File: src/rtl/instruction_fetch_pkg.sv
`default_nettype none
// ============================================================================
//  Module      : instruction_fetch_pkg
//  Description : Shared pipeline definitions: fetch FSM encoding, the NOP
//                word, decoder opcode/funct constants and address helpers.
//  Revision    : 1.0 - initial release
// ============================================================================
package instruction_fetch_pkg;

   // Fetch FSM states, 2-bit encoding
   typedef enum logic [1:0] {
      ST_IDLE = 2'b00,
      ST_RUN  = 2'b01,
      ST_HALT = 2'b10
   } fetch_state_e;

   // Bubble word inserted into IF/ID
   localparam logic [31:0] C_NOP     = 32'h0000_0000;
   localparam logic [31:0] C_PC_STEP = 32'd4;

   // Opcode (instr[31:26]) and funct (instr[5:0]) values shared with the decoder
   localparam logic [5:0] C_OP_J     = 6'b000010;
   localparam logic [5:0] C_OP_JAL   = 6'b000011;
   localparam logic [5:0] C_FN_JR    = 6'b001000;
   localparam logic [5:0] C_FN_JALR  = 6'b001001;
   localparam logic [5:0] C_FN_FIN   = 6'b000001;

   // Redirect targets are always word addresses
   function automatic logic [31:0] word_align(input logic [31:0] addr);
      return {addr[31:2], 2'b00};
   endfunction

endpackage
`default_nettype wire

File: src/rtl/instruction_fetch_if_id_reg.sv
`default_nettype none
// ============================================================================
//  Module      : if_id_reg
//  Description : IF/ID pipeline register holding instruction, PC+4 and a
//                valid flag. Flush inserts a NOP and wins over hold.
//  Revision    : 1.0 - initial release
// ============================================================================
module if_id_reg
   import instruction_fetch_pkg::*;
(
   input  logic        clk,
   input  logic        reset,
   input  logic        hold,
   input  logic        flush,
   input  logic [31:0] instr_in,
   input  logic [31:0] pc4_in,
   output logic [31:0] instr_out,
   output logic [31:0] pc4_out,
   output logic        valid_out
);

   logic [31:0] instr_q, instr_d;
   logic [31:0] pc4_q,   pc4_d;
   logic        valid_q, valid_d;

   // Next contents: flush -> NOP, hold -> keep, otherwise capture the fetch
   always_comb begin
      instr_d = instr_q;
      pc4_d   = pc4_q;
      valid_d = valid_q;
      if (flush) begin
         instr_d = C_NOP;
         pc4_d   = 32'h0;
         valid_d = 1'b0;
      end else if (!hold) begin
         instr_d = instr_in;
         pc4_d   = pc4_in;
         valid_d = 1'b1;
      end
   end

   // Register update with asynchronous clear
   always_ff @(posedge clk or posedge reset) begin
      if (reset) begin
         instr_q <= C_NOP;
         pc4_q   <= 32'h0;
         valid_q <= 1'b0;
      end else begin
         instr_q <= instr_d;
         pc4_q   <= pc4_d;
         valid_q <= valid_d;
      end
   end

   assign instr_out = instr_q;
   assign pc4_out   = pc4_q;
   assign valid_out = valid_q;

endmodule
`default_nettype wire

File: src/rtl/instruction_fetch.sv
`default_nettype none
// ============================================================================
//  Module      : instruction_fetch
//  Description : Fetch stage: IDLE/RUN/HALT control FSM, PC with branch/jump
//                redirect and stall, IF/ID register and saturating fetch count.
//  Revision    : 1.0 - initial release
// ============================================================================
module instruction_fetch
   import instruction_fetch_pkg::*;
#(
   parameter logic [31:0] RESET_PC = 32'h0000_0000,
   parameter int          CNT_W    = 16
) (
   input  logic             clk,
   input  logic             reset,
   input  logic             start,
   input  logic             stall,
   input  logic             branch_taken,
   input  logic [31:0]      branch_target,
   input  logic             jump,
   input  logic [31:0]      jump_target,
   input  logic             fin,
   output logic [31:0]      imem_addr,
   input  logic [31:0]      imem_data,
   output logic [31:0]      instr_out,
   output logic [31:0]      pc4_out,
   output logic             dec_enable,
   output logic             halted,
   output logic [CNT_W-1:0] fetch_count
);

   fetch_state_e     state_q, state_d;
   logic [31:0]      pc_q, pc_d;
   logic [CNT_W-1:0] fetch_count_q, fetch_count_d;
   logic             dec_enable_q, dec_enable_d;

   logic [31:0]      w_pc_plus4;
   logic             w_flush;
   logic             w_hold;
   logic             w_if_valid;

   assign w_pc_plus4 = pc_q + C_PC_STEP;   // 32-bit modulo wrap

   // State register
   always_ff @(posedge clk or posedge reset) begin
      if (reset) state_q <= ST_IDLE;
      else       state_q <= state_d;
   end

   // Next-state logic; HALT is left only through reset
   always_comb begin
      state_d = state_q;
      case (state_q)
         ST_IDLE: if (start) state_d = ST_RUN;
         ST_RUN:  if (fin)   state_d = ST_HALT;
         ST_HALT: state_d = ST_HALT;
         default: state_d = ST_IDLE;
      endcase
   end

   // Datapath control: priority fin > branch > jump > stall > sequential
   always_comb begin
      pc_d          = pc_q;
      fetch_count_d = fetch_count_q;
      dec_enable_d  = dec_enable_q;
      w_flush       = 1'b0;
      w_hold        = 1'b0;
      case (state_q)
         ST_RUN: begin
            if (fin) begin
               w_flush      = 1'b1;
               dec_enable_d = 1'b0;
            end else if (branch_taken) begin
               pc_d         = word_align(branch_target);
               w_flush      = 1'b1;
               dec_enable_d = 1'b0;
            end else if (jump) begin
               pc_d         = word_align(jump_target);
               w_flush      = 1'b1;
               dec_enable_d = 1'b0;
            end else if (stall) begin
               w_hold = 1'b1;
            end else begin
               pc_d          = w_pc_plus4;
               fetch_count_d = (&fetch_count_q) ? fetch_count_q
                                                : fetch_count_q + CNT_W'(1);
               // Enable follows the word already in IF/ID, so it rises one
               // cycle after the first valid fetch
               dec_enable_d  = w_if_valid;
            end
         end
         ST_HALT: begin
            w_flush      = 1'b1;
            dec_enable_d = 1'b0;
         end
         default: begin
            pc_d         = RESET_PC;
            w_flush      = 1'b1;
            dec_enable_d = 1'b0;
         end
      endcase
   end

   // PC, fetch counter and decoder-enable registers
   always_ff @(posedge clk or posedge reset) begin
      if (reset) begin
         pc_q          <= RESET_PC;
         fetch_count_q <= '0;
         dec_enable_q  <= 1'b0;
      end else begin
         pc_q          <= pc_d;
         fetch_count_q <= fetch_count_d;
         dec_enable_q  <= dec_enable_d;
      end
   end

   if_id_reg u_if_id (
      .clk       (clk),
      .reset     (reset),
      .hold      (w_hold),
      .flush     (w_flush),
      .instr_in  (imem_data),
      .pc4_in    (w_pc_plus4),
      .instr_out (instr_out),
      .pc4_out   (pc4_out),
      .valid_out (w_if_valid)
   );

   assign imem_addr   = pc_q;
   assign dec_enable  = dec_enable_q;
   assign halted      = (state_q == ST_HALT);
   assign fetch_count = fetch_count_q;

endmodule
`default_nettype wire
File: config.mk
export PLATFORM = ihp-sg13g2
export DESIGN_NAME = instruction_fetch
export DESIGN_NICKNAME = d
export VERILOG_FILES = /design/src/rtl/instruction_fetch_pkg.sv /design/src/rtl/instruction_fetch_if_id_reg.sv /design/src/rtl/instruction_fetch.sv
export SDC_FILE = /design/constraint.sdc
export NUM_CORES = 1
export LEC_CHECK = 0
export ABC_AREA = 1
export BUFFER_PORTS_ARGS = -buffer_cell sg13g2_buf_2
export CORE_MARGIN = 20
export CORE_UTILIZATION = 52
export DETAILED_ROUTE_END_ITERATION = 10
export PLACE_DENSITY_LB_ADDON = 0.15
export SYNTH_ARGS = -nofsm -noshare
export SYNTH_HDL_FRONTEND = slang
export SYNTH_HIERARCHICAL = 1
export SYNTH_SLANG_ARGS = --single-unit
export TNS_END_PERCENT = 5
File: constraint.sdc
create_clock -name clk -period 2.89 [get_ports clk]
set_clock_uncertainty 0.2 [all_clocks]
set_input_delay 0.7225 -clock clk [delete_from_list [all_inputs] [get_ports clk]]
set_output_delay 0.7225 -clock clk [all_outputs]
set_load 0.05 [all_outputs]
==> results of run 1 <==
-- layout by cell type (no fill, tap or decap), types with 2 or more instances in the layout --
cell type,count
a21o_1,2
a21oi_1,21
and2_1,4
buf_1,86
buf_16,16
buf_2,217
buf_8,33
dfrbpq_1,113
inv_1,73
nand2_1,197
nand2_2,12
nand2b_1,6
nand3_1,80
nand4_1,7
nor2_1,44
nor2b_1,7
nor3_1,5
nor3_2,7
o21ai_1,77
tielo,4
xnor2_1,25
xor2_1,4
-- routing by layer --
metal | vias to the layer above | track usage, % | wire length, um
Metal5 | - | 0 | 0
Metal4 | 0 | 0.0799 | 938
Metal3 | 177 | 16.9 | 12300
Metal2 | 2665 | 27.0 | 14600
Metal1 | 3040 | - | -
-- through the flow --
step | TNS (ps) | hold WS, ps | worst slack [ps]
3_5_place_dp | 0 | 82.5 | 17.2
2_1_floorplan | 0 | 69.4 | 117
6_report | 0 | 94.3 | 158
4_1_cts | 0 | 81.6 | 82.5
5_1_grt | -93.5 | 110 | -37.0
3_3_place_gp | 0 | 80.7 | 160
-- report_power, final --
part	internal [W]	switching, W	total [W]
clock	0.00165	0.000648	0.00230
sequential	0.00233	0.0000830	0.00241
combinational	0.000232	0.000575	0.000807
-- sequential cells by signal (all words and copies together) (netlist names) --
signal / flops
fetch_count: 16
u_if_id/instr_out: 32
u_if_id/pc4_out: 32
u_if_id/valid_out: 1
dec_enable: 1
imem_addr: 30
state_q: 2
-- worst paths after layout --
check | start | to | cells past startpoint
max reg2reg | imem_addr[3]$_DFFE_PP0P_ | imem_addr[29]$_DFFE_PP0P_ | 19
min in group asynchronous | reset | u_if_id/pc4_out[31]$_DFFE_PP0P_ | 2
min reg2reg | dec_enable$_DFFE_PP0P_ | dec_enable$_DFFE_PP0P_ | 2
max | imem_addr[3]$_DFFE_PP0P_ | imem_addr[29]$_DFFE_PP0P_ | 19
max in group asynchronous | reset | imem_addr[26]$_DFFE_PP0P_ | 4
min | dec_enable$_DFFE_PP0P_ | dec_enable$_DFFE_PP0P_ | 2
-- area by class of cell --
type,instances,area [sq um],share of cell area [%]
sequential,114,5590,38.5
timing repair buffer,304,2610,18.0
clock inverter,14,76.2,0.526
inverter,61,339,2.34
clock buffer,49,1500,10.4
tie,4,29.0,0.200
multi-input combinational,500,4350,30.0
-- critical path: stages (launching register included) --
cell and delay, ps:
dfrbpq_1 230, nand2_2 110, nor3_2 120, nand4_1 110, buf_2 110, nor3_2 150, nand4_1 200, nor3_2 170
nand4_1 140, buf_2 120, nor3_2 100, nand4_1 110, buf_2 120, nor3_2 170, nand2_2 80, xnor2_1 120
nor2_1 60, o21ai_1 90, nand2_1 60, nand2_1 30
-- repair_timing --
item | CTS | global route
pin swaps | 1 | 7
endpoints found under the setup margin | 2 | 9
resized for setup | 0 | 1
setup buffers | 2 | 10
-- cells by family (layout without fill, tap and decap cells) --
logic type,after synthesis,in the layout,synth area share [%]
AO/OA/AOI/OAI,101,101,8.52
XOR/XNOR,29,29,3.88
buffers and inverters,101,428,8.42
flip-flops,114,114,51.4
other,1,4,0.0668
AND/OR/NAND/NOR,370,370,27.7
==> impl_results.md, run 1 <==
- Root buffer cell: buf_8
- CP arrival: 2770 ps
- Die area: 34000 sq um
- HPWL after DPL: 21.9 mm
- Placed cell count: 971
- Largest net degree at the start of global routing: 17
- Post-layout min period: 2730 ps
- Design Power: 0.00552 W
- Post-route insts no fill: 1046
- PortBufs: 210
- DR pass1 iterations: 7
- Fin crit share: 94.5%
- Mapped cell area: 10900 sq um
- Core Util, Final: 72.0%
- Final GP Congestion: 0.572
- Top FF cell, synth: dfrbpq_1
- Io pins: 217
- Cell with the most instances after synthesis: nand2_1
- Initial antenna violation count: 0
- Status: finished with violations
- Row cnt: 37
- Fin nets: 1137
- Deepest clock path buffer count: 3
- Routed vias/inst: 5.62
- Die Ht: 185 um
- Max-fanout violation count: 1
- Worst rel slew slack: 80.5%
- H-Tree Depth: 5
- Routed vias: 5882
- Diode count: 0
- # Max-Cap Violations: 0
- Detailed Route WL: 27.8 mm
- TAP cells: 0
- Top-area cell type share of the netlist area: 51.4%
- Synth cell count leaders: nand2_1 (197), dfrbpq_1 (114), nand3_1 (80)
- GRT overflow: 0
- Leak pwr: 457 nW
- CP Max Fanout: 4
- Hold crit path type: flip-flop to flip-flop
- Worst setup path category: flip-flop to flip-flop
- First-pass GRT wire length: 41.3 mm
- CP endpoint kind: flip-flop
- Register area share after synthesis: 51.4%
- Final Cell Area: 14500 sq um
- Starting Density: 53.9%
- Post-synth top area cell: dfrbpq_1
- Setup violators final: 0
- Syn Inst Count: 716
- Clock-pin slew on the worst setup and hold paths: 20 ps
- CP Data Required Time: 2930 ps
- Area contributors post-synth: dfrbpq_1 (51%), nand2_1 (13%), nand3_1 (6.7%)
- Clk Latency, worst-skew pair: 370 ps
- Core area: 20100 sq um
- Final Hold Viols: 0
- Avg WL per Cell: 26.5 um
- Pwr dens: 381 nW/um^2
- DP Area: 12800 sq um
- Syn Area/Cell: 15.2 sq um
- Filler cell count: 966
- Vias in the first global route: 6074
- Area grow syn2layout: 33.5%
- Yosys reg bits: 114
- Total CTS buffers: 49
- Die W: 185 um
- Total track usage: 10.7%
- Worst IR Drop VDD: 0.00743 V
- Final Max Tran Viols: 0
- 1st-iter DRT viols: 345
- TritonCTS clock tree: done
- Worst Tran Pin Value: 488 ps
- Clock Sinks: 114
- Hold Buf Count CTS: 0
- Max Fclk: 366 MHz
- Ys Warns: 4
- Reg2reg setup slack: 160 ps
- Crit start category: flip-flop
- Post-route ant nets: 0
- Unique masters post-synth: 27
- Failing checks: fanout limit
- Share of layout cells above drive strength 1: 27.7%
- DRC: 0
Power figures use the tool's default switching activity.
==> run 2: changes to the inputs <==
--- a/config.mk
+++ b/config.mk
@@ -5,10 +5,9 @@
 export SDC_FILE = /design/constraint.sdc
 export NUM_CORES = 1
 export LEC_CHECK = 0
-export ABC_AREA = 1
 export BUFFER_PORTS_ARGS = -buffer_cell sg13g2_buf_2
 export CORE_MARGIN = 20
-export CORE_UTILIZATION = 52
+export CORE_UTILIZATION = 48
 export DETAILED_ROUTE_END_ITERATION = 10
 export PLACE_DENSITY_LB_ADDON = 0.15
 export SYNTH_ARGS = -nofsm -noshare
==> constraint.sdc (replaced) <==
create_clock -name clk -period 2.3 [get_ports clk]
set_clock_uncertainty 0.2 [all_clocks]
set_input_delay 0.575 -clock clk [delete_from_list [all_inputs] [get_ports clk]]
set_output_delay 0.575 -clock clk [all_outputs]
set_load 0.05 [all_outputs]
==> impl_results.md, run 2 <==
- Worst setup path category: flip-flop to flip-flop
- Clock Power Share: 41.7%
- H-Tree Depth: 5
- DRC: 0
- Final Max Tran Viols: 0
- Final Cell Area: 15100 sq um
- Total track usage: 10.1%
- Syn Area/Cell: 16.8 sq um
- Post-route ant nets: 0
- HPWL after DPL: 23.2 mm
- Setup TNS: 0 ps
- Worst Tran Pin Value: 440 ps
- Area of the multi-input gates: 5170 sq um
- Clock-pin slew on the worst setup and hold paths: 30 ps
- Yosys reg bits: 114
- Final GP Congestion: 0.601
- Row cnt: 40
- Worst IR Drop VDD: 0.00783 V
- XOR/XNOR Fraction of Synth Area: 4.96%
- Register area share after synthesis: 47.7%
- Area grow syn2layout: 28.6%
- Largest family of logic cells by synthesized area: simple AND/OR/NAND/NOR gates
- Hold Buf Count CTS: 0
- Top-area cell type share of the netlist area: 47.7%
- Status: finished with violations
- TAP cells: 0
- Detailed Route WL: 29.0 mm
- P_sw: 0.00160 W
- Root buffer cell: buf_8
- 1st-iter DRT viols: 270
- Crit start category: flip-flop
- Die area: 38500 sq um
- Starting Density: 49.8%
- Switching portion of total power: 23.1%
- CP Max Fanout: 8
- Failing checks: fanout limit
- Worst rel slew slack: 82.4%
- Deepest clock path buffer count: 3
- Syn Inst Count: 697
- Core area: 23500 sq um
- Post-layout min period: 1910 ps
- Setup violators final: 0
- Compound-Gate Fraction of Synth Area: 15.1%
- Unique masters post-synth: 36
- Clk Latency, worst-skew pair: 370 ps
- Hold crit path type: flip-flop to flip-flop
- Post-CTS Setup Bufs: 0
- Diode count: 0
- Leak pwr: 638 nW
- First-pass GRT wire length: 44.0 mm
- DP Area: 13500 sq um
- Min-Delay Path Depth: 1
- Area contributors post-synth: dfrbpq_1 (48%), nand2b_1 (6.2%), nand2_1 (6.0%)
- Share of layout cells above drive strength 1: 32.6%
- Worst R2R Path Depth: 7
- Post-synth top area cell: dfrbpq_1
- CP arrival: 1950 ps
- Routed vias: 5892
- Fin crit share: 83.1%
- Top FF cell, synth: dfrbpq_1
- CP Data Required Time: 2340 ps
- Ys Warns: 4
- Most frequent cells in the layout: buf_2 (217), dfrbpq_1 (114), nand2_1 (96)
- Unrepaired setup endpoints after global routing: no
- Io pins: 217
- CTS resizes: 0
- Avg WL per Cell: 29.0 um
- Post-synthesis simple-gate area fraction: 23.8%
- Max-fanout violation count: 1
- Die Ht: 196 um
- Filler cell count: 1195
- Most common cell after layout, fill and taps aside: buf_2
- Fin nets: 1091
- Max Fclk: 524 MHz
- Initial antenna violation count: 0
- Clock Sinks: 114
- Combinational group share of total power: 14.3%
- Internal Power: 0.00533 W
- Die W: 196 um
- Pwr dens: 460 nW/um^2
- TritonCTS clock tree: done
- DR pass1 iterations: 4
- Total CTS buffers: 49
- Largest net degree at the start of global routing: 17
- # Max-Cap Violations: 0
- Final Hold Viols: 0
- Synth cell count leaders: dfrbpq_1 (114), nand2_1 (96), nand2b_1 (80)
- Mapped cell area: 11700 sq um
- CP endpoint kind: flip-flop
- GRT overflow: 0
- Vias in the first global route: 6234
- Multiplexer area fraction after synthesis: 0.310%
- PortBufs: 210
- Routed vias/inst: 5.89
- Cell with the most instances after synthesis: dfrbpq_1
- Register area: 5580 sq um
- Share of total power in sequential cells: 44.0%
run 2: cell count changes in the layout (fill, tap and decap cells not counted), moves of 9 or more:
cell	before	now
nand2_1	197	96
nand2b_1	6	80
a21oi_2	0	46
nand3_1	80	34
o21ai_1	77	32
inv_1	73	34
nor2_1	44	21
a22oi_1	1	22
buf_1	86	70
a21oi_1	21	36
a21o_1	2	12
nand2_2	12	2
and2_1	4	13
or3_1	0	9
run 2: path summary, 6_finish.rpt:
kind / start / to / slack (ps)
max: imem_addr[2]$_DFFE_PP0P_ / u_if_id/pc4_out[21]$_DFFE_PP0P_ / 390
max reg2reg: imem_addr[2]$_DFFE_PP0P_ / u_if_id/pc4_out[21]$_DFFE_PP0P_ / 390
min reg2reg: state_q[1]$_DFFE_PP0P_ / state_q[0]$_DFFE_PP0P_ / 80
min: state_q[1]$_DFFE_PP0P_ / state_q[0]$_DFFE_PP0P_ / 80
max in group asynchronous: reset / u_if_id/pc4_out[7]$_DFFE_PP0P_ / 1070
min in group asynchronous: reset / imem_addr[24]$_DFFE_PP0P_ / 280
run 2: stage by stage:
stage	hold WS (ps)	worst slack [ps]	instances	utilization (%)	total power, W
2_1_floorplan	46.0	180	700	-	0.00372
3_3_place_gp	60.4	276	937	57.3	0.00404
3_5_place_dp	64.7	260	937	57.3	0.00406
4_1_cts	74.2	384	1000	64.0	0.00696
5_1_grt	94.3	218	1000	64.0	0.00716
6_report	75.7	390	1000	64.0	0.00693
run 2: kinds of logic after synthesis:
logic type / after synthesis
AOI/OAI and AO/OA: 154
xor gates and xnor gates: 40
buffers and inverters: 76
DFF: 114
muxes: 2
other: 1
and+or+nand+nor: 310
run 2: final cells by class:
type | instances | share of cell area, %
clock buffer | 49 | 9.99
clock inverter | 14 | 0.506
inverter | 20 | 0.723
multi-input combinational | 506 | 34.3
sequential | 114 | 37.1
tie | 4 | 0.193
timing repair buffer | 293 | 17.2
run 2: worst max-delay path, stage by stage (launching register included):
cell,delay [ps]
dfrbpq_1,260
nand3_1,220
buf_1,220
nor2_1,290
nand3_1,270
xnor2_1,150
nand2b_1,90
a21oi_1,80
run 2: power groups by stage:
stage	Sequential, W	Combinational [W]	Clock (W)
finish	0.00305	0.000992	0.00289
global route	0.00307	0.00107	0.00303
CTS	0.00305	0.000999	0.00291
detailed placement	0.00307	0.000994	0
global placement	0.00306	0.000984	0
floorplan	0.00325	0.000468	0
run 2: routing by layer:
layer	vias to the layer above	track usage, %	wire length, um
Metal1	3054	-	-
Metal5	-	0	0
Metal3	93	16.8	13800
Metal2	2745	24.3	14700
Metal4	0	0	508
